<file path="config.mk">
export PLATFORM = ihp-sg13g2
export DESIGN_NAME = datapath_control_sequencer
export DESIGN_NICKNAME = d
export VERILOG_FILES = /design/src/rtl/datapath_control_sequencer.sv
export SDC_FILE = /design/constraint.sdc
export NUM_CORES = 1
export LEC_CHECK = 0
export ABC_AREA = 1
export BUFFER_PORTS_ARGS = -buffer_cell sg13g2_buf_2
export CAP_MARGIN = 20
export CELL_PAD_IN_SITES_DETAIL_PLACEMENT = 1
export CELL_PAD_IN_SITES_GLOBAL_PLACEMENT = 2
export CORE_UTILIZATION = 35
export CTS_BUF_LIST = sg13g2_buf_4 sg13g2_buf_8
export CTS_CLUSTER_DIAMETER = 150
export CTS_CLUSTER_SIZE = 4
export DETAILED_ROUTE_END_ITERATION = 8
export GPL_TIMING_DRIVEN = 0
export PLACE_DENSITY = 0.95
export SKIP_LAST_GASP = 1
export SLEW_MARGIN = 20
export SYNTH_ARGS = -nofsm -noshare
export SYNTH_HDL_FRONTEND = slang
export SYNTH_SLANG_ARGS = --single-unit
</file>
<file path="constraint.sdc">
create_clock -name clock -period 4.3 [get_ports clock]
set_clock_uncertainty 0.15 [all_clocks]
set_input_delay 0.645 -clock clock [delete_from_list [all_inputs] [get_ports clock]]
set_output_delay 0.645 -clock clock [all_outputs]
set_load 0.01 [all_outputs]
</file>
<file path="src/rtl/datapath_control_sequencer.sv">
// Multi-cycle LEGv8-subset control sequencer: latches one instruction per handshake,
// drives the datapath control word for one (or two, for LDUR) cycles and owns the PC.
module datapath_control_sequencer (
    input  logic        clock,
    input  logic        reset,
    input  logic        instr_valid,
    output logic        instr_ready,
    input  logic [31:0] instruction,
    input  logic [3:0]  status,
    output logic [4:0]  DA,
    output logic [4:0]  SA,
    output logic [4:0]  SB,
    output logic        W,
    output logic [63:0] K,
    output logic        BS,
    output logic [4:0]  FS,
    output logic        write,
    output logic        selEN,
    output logic [63:0] pc,
    output logic        illegal,
    output logic [1:0]  dbg_state
);

    // Handshake: an instruction transfers on a rising edge where instr_valid && instr_ready;
    // instr_ready is high only in IDLE and the source holds instruction until then.
    typedef enum logic [1:0] {IDLE = 2'd0, EXEC = 2'd1, LOAD = 2'd2} state_t;

    localparam logic [4:0] FS_PASSB = 5'b00100;
    localparam logic [4:0] FS_ADD   = 5'b01000;
    localparam logic [4:0] FS_XOR   = 5'b01100;
    localparam logic [4:0] FS_SHL   = 5'b10000;

    state_t      state, state_nxt;
    logic [31:0] ir;
    logic [63:0] pc_nxt;

    logic [4:0]  rd, rn, rm;
    logic [63:0] k_addi, k_lsl, k_movz, k_mem, off_cbz, off_b;
    logic        is_add, is_eor, is_addi, is_lsl, is_movz, is_stur, is_ldur, is_cbz, is_b;
    logic        unused_status;

    assign rd = ir[4:0];
    assign rn = ir[9:5];
    assign rm = ir[20:16];

    assign k_addi  = {52'd0, ir[21:10]};
    assign k_lsl   = {58'd0, ir[15:10]};
    assign k_movz  = {48'd0, ir[20:5]};
    assign k_mem   = {{55{ir[20]}}, ir[20:12]};
    assign off_cbz = {{43{ir[23]}}, ir[23:5], 2'b00};
    assign off_b   = {{36{ir[25]}}, ir[25:0], 2'b00};

    assign is_add  = (ir[31:21] == 11'b10001011000);
    assign is_eor  = (ir[31:21] == 11'b11001010000);
    assign is_addi = (ir[31:22] == 10'b1001000100);
    assign is_lsl  = (ir[31:21] == 11'b11010011011);
    assign is_movz = (ir[31:23] == 9'b110100101);
    assign is_stur = (ir[31:21] == 11'b11111000000);
    assign is_ldur = (ir[31:21] == 11'b11111000010);
    assign is_cbz  = (ir[31:24] == 8'b10110100);
    assign is_b    = (ir[31:26] == 6'b000101);

    // Only Z takes part in sequencing; the other flags are carried for future branch types.
    assign unused_status = ^status[3:1];

    assign instr_ready = (state == IDLE) && reset;
    assign dbg_state   = state;

    always_ff @(posedge clock or negedge reset) begin
        if (!reset) begin
            state <= IDLE;
            ir    <= 32'd0;
            pc    <= 64'd0;
        end else begin
            state <= state_nxt;
            pc    <= pc_nxt;
            if (state == IDLE && instr_valid)
                ir <= instruction;
        end
    end

    always_comb begin
        state_nxt = state;
        pc_nxt    = pc;
        DA        = 5'd0;
        SA        = 5'd0;
        SB        = 5'd0;
        W         = 1'b0;
        K         = 64'd0;
        BS        = 1'b0;
        FS        = FS_PASSB;
        write     = 1'b0;
        selEN     = 1'b1;
        illegal   = 1'b0;
        case (state)
            IDLE: begin
                if (instr_valid)
                    state_nxt = EXEC;
            end
            EXEC: begin
                state_nxt = IDLE;
                pc_nxt    = pc + 64'd4;
                if (is_add || is_eor) begin
                    DA = rd;
                    SA = rn;
                    SB = rm;
                    FS = is_add ? FS_ADD : FS_XOR;
                    W  = 1'b1;
                end else if (is_addi) begin
                    DA = rd;
                    SA = rn;
                    K  = k_addi;
                    BS = 1'b1;
                    FS = FS_ADD;
                    W  = 1'b1;
                end else if (is_lsl) begin
                    DA = rd;
                    SA = rn;
                    K  = k_lsl;
                    BS = 1'b1;
                    FS = FS_SHL;
                    W  = 1'b1;
                end else if (is_movz) begin
                    DA = rd;
                    SA = 5'd31;
                    K  = k_movz;
                    BS = 1'b1;
                    W  = 1'b1;
                end else if (is_stur) begin
                    SA    = rn;
                    SB    = rd;
                    K     = k_mem;
                    BS    = 1'b1;
                    FS    = FS_ADD;
                    write = 1'b1;
                end else if (is_ldur) begin
                    // PC advances when the LOAD cycle closes, not here.
                    SA        = rn;
                    K         = k_mem;
                    BS        = 1'b1;
                    FS        = FS_ADD;
                    selEN     = 1'b0;
                    state_nxt = LOAD;
                    pc_nxt    = pc;
                end else if (is_cbz) begin
                    SB = rd;
                    if (status[0])
                        pc_nxt = pc + off_cbz;
                end else if (is_b) begin
                    pc_nxt = pc + off_b;
                end else begin
                    illegal = 1'b1;
                end
            end
            LOAD: begin
                DA        = rd;
                SA        = rn;
                K         = k_mem;
                BS        = 1'b1;
                FS        = FS_ADD;
                selEN     = 1'b0;
                W         = 1'b1;
                state_nxt = IDLE;
                pc_nxt    = pc + 64'd4;
            end
            default: state_nxt = IDLE;
        endcase
    end

endmodule

</file>
---- Yosys cells after proc, flatten, opt, wreduce, memory -nomap -nowiden ----
Index checks and enable logic that the tools add are counted.
storage, ports and cells
  flip-flop bits (word level) ............. 98
  bits of input ports ..................... 39
  output and inout port bits .............. 156
  logic and storage cells ................. 112
operators by class
  add/sub/neg operators ................... 3
  equal/unequal tests ..................... 13
  muxes and demuxes ....................... 87
  reduce and logical (&&, ||, !) cells .... 6
operators by type and width
  cell                                                 count
  2-to-1 mux 64 bit                                    15
  one-hot mux 64 bit (2 select lines)                  2
  adder 64 bit                                         2
  2-to-1 mux 5 bit                                     21
  adder 64 x 3 -> 64 bit, second input constant        1
  equality test 11 bit, second input constant          5
  2-to-1 mux 1 bit                                     31
  one-hot mux 5 bit (2 select lines)                   3
  2-to-1 mux 2 bit                                     7
  2-to-1 mux 4 bit                                     3
  equality test 10 bit, second input constant          1
  equality test 9 bit, second input constant           1
  equality test 8 bit, second input constant           1
  != test 7 bit, second input constant                 1
  equality test 6 x 3 -> 1 bit, second input constant  1
  one-hot mux 1 bit (2 select lines)                   3
  one-hot mux 2 bit (2 select lines)                   1
  2-to-1 mux 3 bit                                     1
  equality test 2 x 1 -> 1 bit, second input constant  1
  equality test 2 bit, second input constant           1
  logical AND 1 bit                                    2
  logical NOT 2 bit                                    1
  != test 2 bit, second input constant                 1
  AND reduction 2 bit                                  1
  other kinds (2)                                      2

---- Logic depth before layout (Yosys ltp) ----
Gate-level depths: netlist of the first run.
  depth in word-level cells ............... 10
  mapped depth ............................ 47
  mapped depth without buffers ............ 46

---- Worst setup path before layout of the first run ----
OpenSTA, ideal clock, no wires.
  path type ............................... reg2out
  start point ............................. register ir[23]
  end point ............................... output K[12]
  data arrival time ....................... 3.310 ns
  setup slack ............................. 0.195 ns
  cell stages (with the launch flop) ...... 16
  buffers on the path ..................... 8
  path through ............................ dfrbpq_1 > buf_1 > buf_1 > buf_1 > buf_1 > buf_1 > buf_1 > buf_1 > buf_1 > nor4_1 > nand3_1 > nand2_1 > inv_1 > nor2_1 > inv_1 > o21ai_1
on the way
  cells in the longest elaborated chain, start to end .. 8
ends and longest elaborated chain
  element                                  line  source
  from (decl)                              34    logic [31:0] ir;
  from (signal assigned)                   78    ir <= instruction;
  equality test 11 bit                     59    assign is_ldur = (ir[31:21] == 11'b11111000010);
  2-to-1 mux 64 bit                        136   end else if (is_ldur) begin
  2-to-1 mux 64 bit                        129   end else if (is_stur) begin
  2-to-1 mux 64 bit                        123   end else if (is_movz) begin
  2-to-1 mux 64 bit                        116   end else if (is_lsl) begin
  2-to-1 mux 64 bit                        109   end else if (is_addi) begin
  2-to-1 mux 64 bit (*)                    103   if (is_add || is_eor) begin
  one-hot mux 64 bit (2 select lines) (*)  95    case (state)
  to (decl)                                14    output logic [63:0] K,
Every way passes the cells marked *; elsewhere a longest branch is shown, timed or not.

---- Final worst setup path of the first run ----
  start point ............................. register pc[3]
  end point ............................... register pc[8]
on the way
  cells in the longest elaborated chain, start to end .. 10
ends and longest elaborated chain
  element                                         line      source
  from (decl)                                     19        output logic [63:0] pc,
  from (signal assigned)                          76        pc <= pc_nxt;
  adder 64 x 3 -> 64 bit (tied with other cells)  102, 164
  2-to-1 mux 64 bit, on equally long branches     149, 147
  2-to-1 mux 64 bit                               145       end else if (is_cbz) begin
  2-to-1 mux 64 bit                               136
  2-to-1 mux 64 bit                               129
  2-to-1 mux 64 bit                               123
  2-to-1 mux 64 bit                               116
  2-to-1 mux 64 bit                               109
  2-to-1 mux 64 bit                               103
  one-hot mux 64 bit (2 select lines) (*)         95
Every way passes the cells marked *; elsewhere a longest branch is shown, timed or not. The select of a mux whose other input is x is not followed.
A chain may end at the register's enable or synchronous reset.

==> impl_metrics.toml, run 1 <==
[outcome]
status = "finished with violations"
violations = "fanout limit, setup timing"

[worst_setup_path]
r2r_setup_slack_ns = -0.34
critPathCaptureType = "flip-flop"
cp-start-kind = "flip-flop"
path_max_fanout = 6
rr_endpoint = "pc[8]"
startpoint = "pc[3]"
critPathKind = "flip-flop to flip-flop"
critPathMostFrequentCell = "buf_1"
ff2ff_path_depth = 49
cp_top_family = "buffers and inverters"
cp_num_buf_inv = 38
arrival_ns = 4.61
timing.rr.start = "pc[3]"
slowest_stage = "dfrbpq_2"
slowest_delay_ns = 0.21
critPathRequiredTime_ns = 4.26

[sta]
layout_min_cycle_time_ns = 4.644
finalSetupViolations = 3
worst_pin_slew_ns = 0.4371
post-route-period-util_pct = 108.0
hold_violations = 0
drv_fanout = 1
fmax_mhz = 215.3
grt_setup_unrepaired = "true"
maxSlewViolCount = 0
tns_ns = -0.3771
max-slew-margin-rel_pct = 82.57
setup_ws_ns = -0.3442

[finish]
final_cell_mix = "nand2_1, inv_1, buf_1"
area_delta_synth_final_pct = 16.45
mostFrequentLayoutCell = "nand2_1"
drive_above_1_share_pct = 13.25
antenna_cells = 0
postLayoutCoreUtil_pct = 41.46
fillers = 5523
finalNetCount = 2826

[synth]
synth-seq-cells = 96
synth-seq-area-share_pct = 19.76
yosysWarnings = 1
syn_avg_cell_area_um2 = 10.04
synth-main-ff-cell = "dfrbpq_1"
synth_cell_type_count = 35
netlist_area_um2 = 23810
synthCells = 2372
synth.top_cell.area_share_pct = 19.76
yosysTopAreaCell = "dfrbpq_1"
ys_top_cells_by_area = "dfrbpq_1, a21oi_1, nand2_1"

[clock_tree]
cts_buffers = 17
clk_pin_slew_ns = 0.04
clock-sinks = 96
postCtsHoldBufs = 0
insertion_delay_ns = 0.25
clock-root-buffer = "buf_8"
htree_levels = 4
cts_tree = "done"
ctsLongestPathBuffers = 2

[drt]
wl_per_cell_um = 32.55
routed_wirelength_um = 90660
drt-initial-drc-count = 1486
vias = 17530
first_pass_iters = 5
drc_errors = 0
ant_nets = 0
via_per_inst = 6.293

[placed_design]
place_congestion = 0.5826
portBuffers = 187
hpwl_um = 72640

[min_path]
min_path_cells = 2
hold_start = "ir[27]"
hp-class = "flip-flop to flip-flop"
whs_endpoint = "ir[27]"

[power]
peakVddDrop_mv = 4.131
cellPowerDensity_nw_per_um2 = 188.1
p_leak_uw = 2.229

[global_routing]
grt_pass1_vias = 16840
track_usage_pct = 12.77
grt_pass1_wl_um = 127900
grt_max_degree = 17
grt_antenna_before_repair = 0
overflow = 0

[die]
die_x_um = 295.8
die_y_um = 295.8
std_cell_rows = 68
start_util_pct = 35.60
nWellTaps = 0
coreArea_um2 = 66870
pin_count = 195
dieArea_um2 = 87500

[job]
maxCapViolCount = 0
power by group:
group,internal (µW),switching (µW)
sequential,1460,113
clock,289,286
combinational,1040,2030
total,2780,2430
tightest hold or removal path: cells and delay by family, from the launching register on:
family	cells	cell delay, ns
flip-flops	1	0.18
buffers and inverters	1	0.07
AO/OA/AOI/OAI	1	0.06
metal layers:
metal   global-route usage, %  routed length [µm]  vias up
Metal1                      -                   -     8377
Metal2                  30.19               41690     8284
Metal3                  20.80               40530      848
Metal4                  1.033                8226       16
Metal5                0.06602                 222        -
registers in the layout, summed over array words and instances, names as in the netlist:
| register | count |
|---|---|
| pc | 62 |
| dbg_state | 2 |
| ir | 32 |
cells by family after synthesis:
group | Yosys count | share of synthesized area [%]
AND/OR/NAND/NOR | 966 | 32.54
AO/OA/AOI/OAI | 589 | 23.35
multiplexers | 3 | 0.2287
XOR/XNOR | 139 | 8.476
flip-flops | 96 | 19.76
buffers and inverters | 578 | 15.62
other | 1 | 0.03049
repair_timing:
| item | 4_1_cts | 5_1_grt |
|---|---|---|
| setup endpoints to repair | 134 | 98 |
| gates resized for setup | 29 | 52 |
| pin swaps | 15 | 41 |
| setup buffers | 26 | 98 |
final cells by class:
| cell class | instances | area (µm²) | area share (%) |
|---|---|---|---|
| buffer | 205 | 1637 | 5.904 |
| inverter | 364 | 2016 | 7.271 |
| sequential | 96 | 4719 | 17.02 |
| clock buffer | 17 | 401.0 | 1.446 |
| multi-input combinational | 1697 | 15520 | 56.00 |
| tie | 4 | 29.03 | 0.1047 |
| timing repair buffer | 402 | 3397 | 12.25 |
worst max-delay path by stage:
stage	to	cells after the start	slack [ns]
2_1_floorplan	K[12]	15	0.20
5_1_grt	pc[8]	49	-0.56
6_report	pc[8]	49	-0.34
3_3_place_gp	K[12]	16	-0.90
4_1_cts	DA[4]	18	0.0005
3_5_place_dp	K[38]	27	-0.85
synth_stat cells (3+ instances only):
cell      count
nor2_1      307
mux2_1        3
inv_4         4
buf_2        37
nor4_1        9
and2_1       21
a21o_1       26
nand3b_1     16
nor3_2        8
dfrbpq_1     96
a22oi_1      47
xnor2_1      57
nand3_1      99
o21ai_1     188
inv_2         6
nor2b_1      17
buf_4         7
nand2_1     393
nand4_1      12
nand2b_1     29
a21oi_2       4
buf_1       168
nor2_2       13
xor2_1       82
inv_1       354
nor4_2        3
a221oi_1      3
nand2_2      11
nor3_1       24
a21oi_1     321
per-stage QoR:
stage	hold WS, ns	cells	cell area (µm²)	power (µW)	setup WS (ns)
CTS	0.1940	2697	26890	4995	0.0004812
detailed placement	0.1828	2656	26210	4395	-0.8523
floorplan	0.1423	2375	23830	3522	0.1952
finish	0.1939	2785	27720	5216	-0.3442
global placement	0.1605	2562	25530	4253	-0.9033
global route	0.2182	2785	27720	5569	-0.5559
Note: power is estimated with default switching activity, not from simulation.
==> run 2: changes to the inputs <==
Settings changed: ABC_AREA 1 to 0, CORE_UTILIZATION 35 to 37, SLEW_MARGIN 20 to 15.
==> run 2 against run 1 <==
- the run ends with fanout limit unresolved
- sequential share of layout area down 0.96 points
- final area grew 5.6%
- largest power group unchanged
- setup slack improved by 0.54 ns
- synthesized area increased by 8.5%
- fmax rose by 13%
- wire length up 23%
- register-to-register slack better by 0.54 ns
- critical path depth down 32
- combinational power up 9.4%
- clock-buffer cell count is the same
- synthesized cell count decreased by 6.6%
- global-route usage up 3.2 points
==> impl_metrics.toml, run 2 <==
[clock_tree]
cts_tree = "done"
insertion_delay_ns = 0.26
ctsLongestPathBuffers = 2
cts_setup_buffers = 0
clk_pin_slew_ns = 0.04
postCtsHoldBufs = 0
cts_buffers = 17
cts_resized = 0
clock-sinks = 96
clock-root-buffer = "buf_8"
htree_levels = 4

[min_path]
hold_start = "pc[63]"
hp-class = "flip-flop to flip-flop"
min_path_cells = 1

[synth]
synthCells = 2215
ys_top_cells_by_area = "dfrbpq_1, o21ai_1, buf_1"
synth.top_cell.area_share_pct = 18.21
yosysTopAreaCell = "dfrbpq_1"
synth.top_cells.by_count = "buf_1, o21ai_1, nand2_1, nor2_1, a21oi_1"
synth-seq-area-share_pct = 18.21
synth.most_common_cell = "buf_1"
yosysWarnings = 1
synth-seq-cells = 96
synth-main-ff-cell = "dfrbpq_1"
syn_avg_cell_area_um2 = 11.66
netlist_area_um2 = 25830
synth_cell_type_count = 35

[die]
dieArea_um2 = 89520
pin_count = 195
die_x_um = 299.2
start_util_pct = 37.58
die_y_um = 299.2
std_cell_rows = 69
nWellTaps = 0
coreArea_um2 = 68730

[global_routing]
track_usage_pct = 15.97
grt_pass1_vias = 18420
grt_pass1_wl_um = 156800
overflow = 0
grt_antenna_before_repair = 0
grt_max_degree = 17

[sta]
tns_ns = 0
drv_fanout = 1
layout_min_cycle_time_ns = 4.109
maxSlewViolCount = 0
post-route-period-util_pct = 95.56
finalSetupViolations = 0
hold_violations = 0
worst_pin_slew_ns = 0.6608
max-slew-margin-rel_pct = 73.65
grt_setup_unrepaired = "false"
fmax_mhz = 243.4

[finish]
seqCellArea_um2 = 4703
design_area_um2 = 29280
antenna_cells = 0
post_layout_nonfiller_instances = 2606
final_cell_mix = "buf_1, buf_2, o21ai_1"
postLayoutCoreUtil_pct = 42.60
fillers = 5384
largest_reg_flops = 62
multiInputGateArea_um2 = 17200
mostFrequentLayoutCell = "buf_1"
finalNetCount = 2647
drive_above_1_share_pct = 15.20
top_register = "pc"
area_delta_synth_final_pct = 13.38

[power]
p_leak_uw = 2.318
fin_total_pwr_uw = 5502
peakVddDrop_mv = 2.447
cellPowerDensity_nw_per_um2 = 187.9

[worst_setup_path]
path_max_fanout = 8
critPathMostFrequentCell = "buf_1"
critPathRequiredTime_ns = 4.25
critPathCaptureType = "flip-flop"
cp-start-kind = "flip-flop"
cp_num_buf_inv = 12
arrival_ns = 4.06
startpoint = "ir[23]"
ff2ff_path_depth = 17
timing.rr.start = "ir[23]"
path_cells = "buf_4, buf_1, buf_4, buf_1, buf_2, buf_1, nor4_1, a21oi_1, nor2_1, buf_2, buf_1, buf_2, buf_1, buf_2, buf_1, a221oi_1, a221oi_1"
slowest_stage = "nor4_1"
cp_top_family = "buffers and inverters"
slowest_delay_ns = 0.60
critPathKind = "flip-flop to flip-flop"
crit_cells = 17
r2r_setup_slack_ns = 0.19

[drt]
first_pass_iters = 5
routed_wirelength_um = 111100
drc_errors = 0
vias = 18890
ant_nets = 0
drt-initial-drc-count = 1852
via_per_inst = 7.247
wl_per_cell_um = 42.64

[outcome]
violations = "fanout limit"
status = "finished with violations"

[placed_design]
dpl_cell_area_um2 = 28880
portBuffers = 187
place_congestion = 0.5941
placed_cells_incl_taps = 2589
hpwl_um = 91830

[job]
maxCapViolCount = 0
[run 2: changes by cell type in the layout (fill, tap and decap cells not counted), moves of 44 or more]
cell / before / now
mux2_1: 3 / 66
nand2_1: 377 / 192
and2_1: 21 / 66
nor2_1: 305 / 173
buf_2: 241 / 300
nor3_1: 22 / 80
a221oi_1: 3 / 62
a21oi_1: 314 / 131
buf_1: 346 / 406
a21o_1: 26 / 70
inv_1: 353 / 67
[run 2: metal layers]
layer / share of wire [%] / global-route usage [%] / wire length (µm)
Metal4: 13 / 4.128 / 14090
Metal5: 1.1 / 0.2806 / 1200
Metal2: 42 / 35.09 / 46300
Metal3: 45 / 25.64 / 49520
[run 2: where the power goes]
part,switching [µW],internal (µW)
Combinational,2070,1290
Clock,282,289
Sequential,80.0,1490
[run 2: path summary, 6_finish.rpt]
| kind | to |
|---|---|
| min reg2reg | pc[63] |
| min | pc[63] |
| min in group asynchronous | pc[17] |
| max in group asynchronous | pc[3] |
| max | pc[36] |
| max reg2reg | pc[36] |
[run 2: cell families (layout without fill, tap and decap cells)]
kind of cell              Yosys count  after routing  share of synthesized area, %
AOI/OAI and AO/OA                 558            558                         22.56
xor gates and xnor gates          137            137                         7.701
buffers and inverters             455            843                         15.16
DFF                                96             96                         18.21
muxes                              66             66                         4.637
other                               1              4                       0.02811
and+or+nand+nor                   902            902                         31.70
[run 2: area by class of cell]
type / count / area share, %
Buffer: 388 / 12.13
Clock buffer: 17 / 1.369
Inverter: 67 / 1.246
Multi-Input combinational cell: 1663 / 58.74
Sequential cell: 96 / 16.06
Tie cell: 4 / 0.09914
Timing Repair Buffer: 371 / 10.35
[run 2: through the flow]
stage                     hold WS, ns  setup WS [ns]
after floorplan                0.1310          1.651
after global placement         0.1158         0.9926
after detailed placement       0.1252         0.3241
after CTS                      0.1378         0.3021
after global routing           0.1586       0.004121
final                          0.1348         0.1910
[run 2: worst register-to-register path: cells and delay by family, from the launching register on]
family,cells,stage delay [ns]
AO/OA/AOI/OAI,3,0.56
buffers and inverters,12,2.39
flip-flops,1,0.17
AND/OR/NAND/NOR,2,0.71
==> run 3: changes to the inputs <==
Settings changed: CORE_UTILIZATION 37 to 34, MAX_ROUTING_LAYER from default to Metal4, PLACE_DENSITY 0.95 to 0.93.
Clock period 4.3 ns to 3.3 ns, I/O delays scaled along.
==> run 3 against run 2 <==
- the run still ends with fanout limit unresolved
- worst hold slack got worse by 0.0023 ns
- clock power up 30%
- sequential power rose by 31%
- register-to-register slack worse by 0.10 ns
- wire length grew 0.93%
- highest routed layer is now Metal4
- critical path depth did not move
- first-iteration DRC count up 11%
- utilization down 3.2 points
- largest power group unchanged
- non-clock buffer count grew 3
- power grew 31%
- sequential share of layout area down 0.11 points
==> impl_metrics.toml, run 3 (synthesis gave the netlist of run 2 again) <==
[sta]
fmax_mhz = 311.4
layout_min_cycle_time_ns = 3.212
maxSlewViolCount = 0
post-route-period-util_pct = 97.32
worst_pin_slew_ns = 0.6666
drv_fanout = 1
tns_ns = 0
hold_slack_ns = 0.1325
grt_setup_unrepaired = "true"
setup_ws_ns = 0.08829
hold_violations = 0
max-slew-margin-rel_pct = 73.42
finalSetupViolations = 0

[clock_tree]
postCtsHoldBufs = 0
clock-root-buffer = "buf_8"
htree_levels = 4
clock-sinks = 96
cts_tree = "done"
ctsLongestPathBuffers = 2
insertion_delay_ns = 0.27
cts_buffers = 17
clk_pin_slew_ns = 0.03

[worst_setup_path]
critPathRequiredTime_ns = 3.22
critPathKind = "flip-flop to flip-flop"
ff2ff_path_depth = 17
cp-start-kind = "flip-flop"
critPathCaptureType = "flip-flop"
path_max_fanout = 8
arrival_ns = 3.14

[finish]
antenna_cells = 0
finalNetCount = 2650
largest_reg_flops = 62
area_delta_synth_final_pct = 14.17
mostFrequentLayoutCell = "buf_1"
top_register = "pc"
drive_above_1_share_pct = 16.94
postLayoutCoreUtil_pct = 39.39
final_cell_mix = "buf_1, buf_2, o21ai_1"

[die]
coreArea_um2 = 74850
die_x_um = 310.6
start_util_pct = 34.50
dieArea_um2 = 96480
pin_count = 195
std_cell_rows = 72
nWellTaps = 0
die_y_um = 310.6

[placed_design]
hpwl_um = 92390
portBuffers = 187
place_congestion = 0.7609
pre_cts_ws_ns = -0.6619

[min_path]
min_path_cells = 1
hp-class = "flip-flop to flip-flop"

[global_routing]
grt_max_degree = 17
track_usage_pct = 20.44
grt_pass1_wl_um = 157900
overflow = 0
grt_antenna_before_repair = 0
grt_pass1_vias = 18520

[drt]
wl_per_cell_um = 42.99
vias = 19120
via_per_inst = 7.327
drt-initial-drc-count = 2050
ant_nets = 0
routed_wirelength_um = 112100
first_pass_iters = 5
drc_errors = 0

[power]
p_leak_uw = 2.693
peakVddDrop_mv = 7.106
fin_total_pwr_uw = 7204
cellPowerDensity_nw_per_um2 = 244.3

[outcome]
status = "finished with violations"
violations = "fanout limit"

[job]
maxCapViolCount = 0
==> run 3: layout make-up <==
cell class | count | area (µm²)
plain buffers | 387 | 3544
clock buffers | 17 | 401.0
fillers | 5829 | 45370
inverters | 67 | 370.1
multi-input cells | 1663 | 17260
flip-flops and latches | 96 | 4703
tie cells | 4 | 29.03
repair buffers | 375 | 3179
==> run 3: what timing repair did <==
| action | in CTS | in global routing |
|---|---|---|
| setup buffers | 0 | 9 |
| endpoints found under the setup margin | 124 | 95 |
| resized for setup | 30 | 21 |
| pin swaps | 1 | 4 |
==> run 3: final timing paths <==
path / startpoint / to / slack (ns)
setup / recovery: ir[23] / pc[36] / 0.09
hold / removal: pc[63] / pc[63] / 0.13
setup reg to reg: ir[23] / pc[36] / 0.09
hold reg to reg: pc[63] / pc[63] / 0.13
max in group asynchronous: reset / dbg_state[0] / 1.39
min in group asynchronous: reset / pc[2] / 0.88
==> run 3: metrics by stage <==
stage,instances,area (µm²)
floorplan,2218,25850
global placement,2405,27540
detailed placement,2585,28850
CTS,2601,29340
global route,2609,29490
finish,2609,29490
==> run 3: power breakdown <==
group | switching (µW) | internal (µW)
clock network | 367 | 376
registers | 110 | 1940
logic | 2710 | 1700
total | 3190 | 4010
==> run 3: layer usage <==
metal | wire (µm) | track usage (%) | vias up
Metal5 | 0 | - | -
Metal4 | 15320 | 3.473 | 0
Metal3 | 50560 | 23.70 | 1555
Metal2 | 46270 | 33.28 | 9114
Metal1 | - | - | 8448
==> run 3: critical path: stages (launching register included) <==
cell,delay [ns]
dfrbpq_1,0.17
buf_4,0.09
buf_2,0.14
buf_4,0.12
buf_4,0.12
buf_2,0.12
buf_4,0.13
nor4_2,0.25
a21oi_1,0.15
nor2_1,0.08
buf_2,0.13
buf_2,0.18
buf_2,0.17
buf_2,0.23
buf_2,0.16
buf_1,0.25
a221oi_1,0.11
a221oi_1,0.28
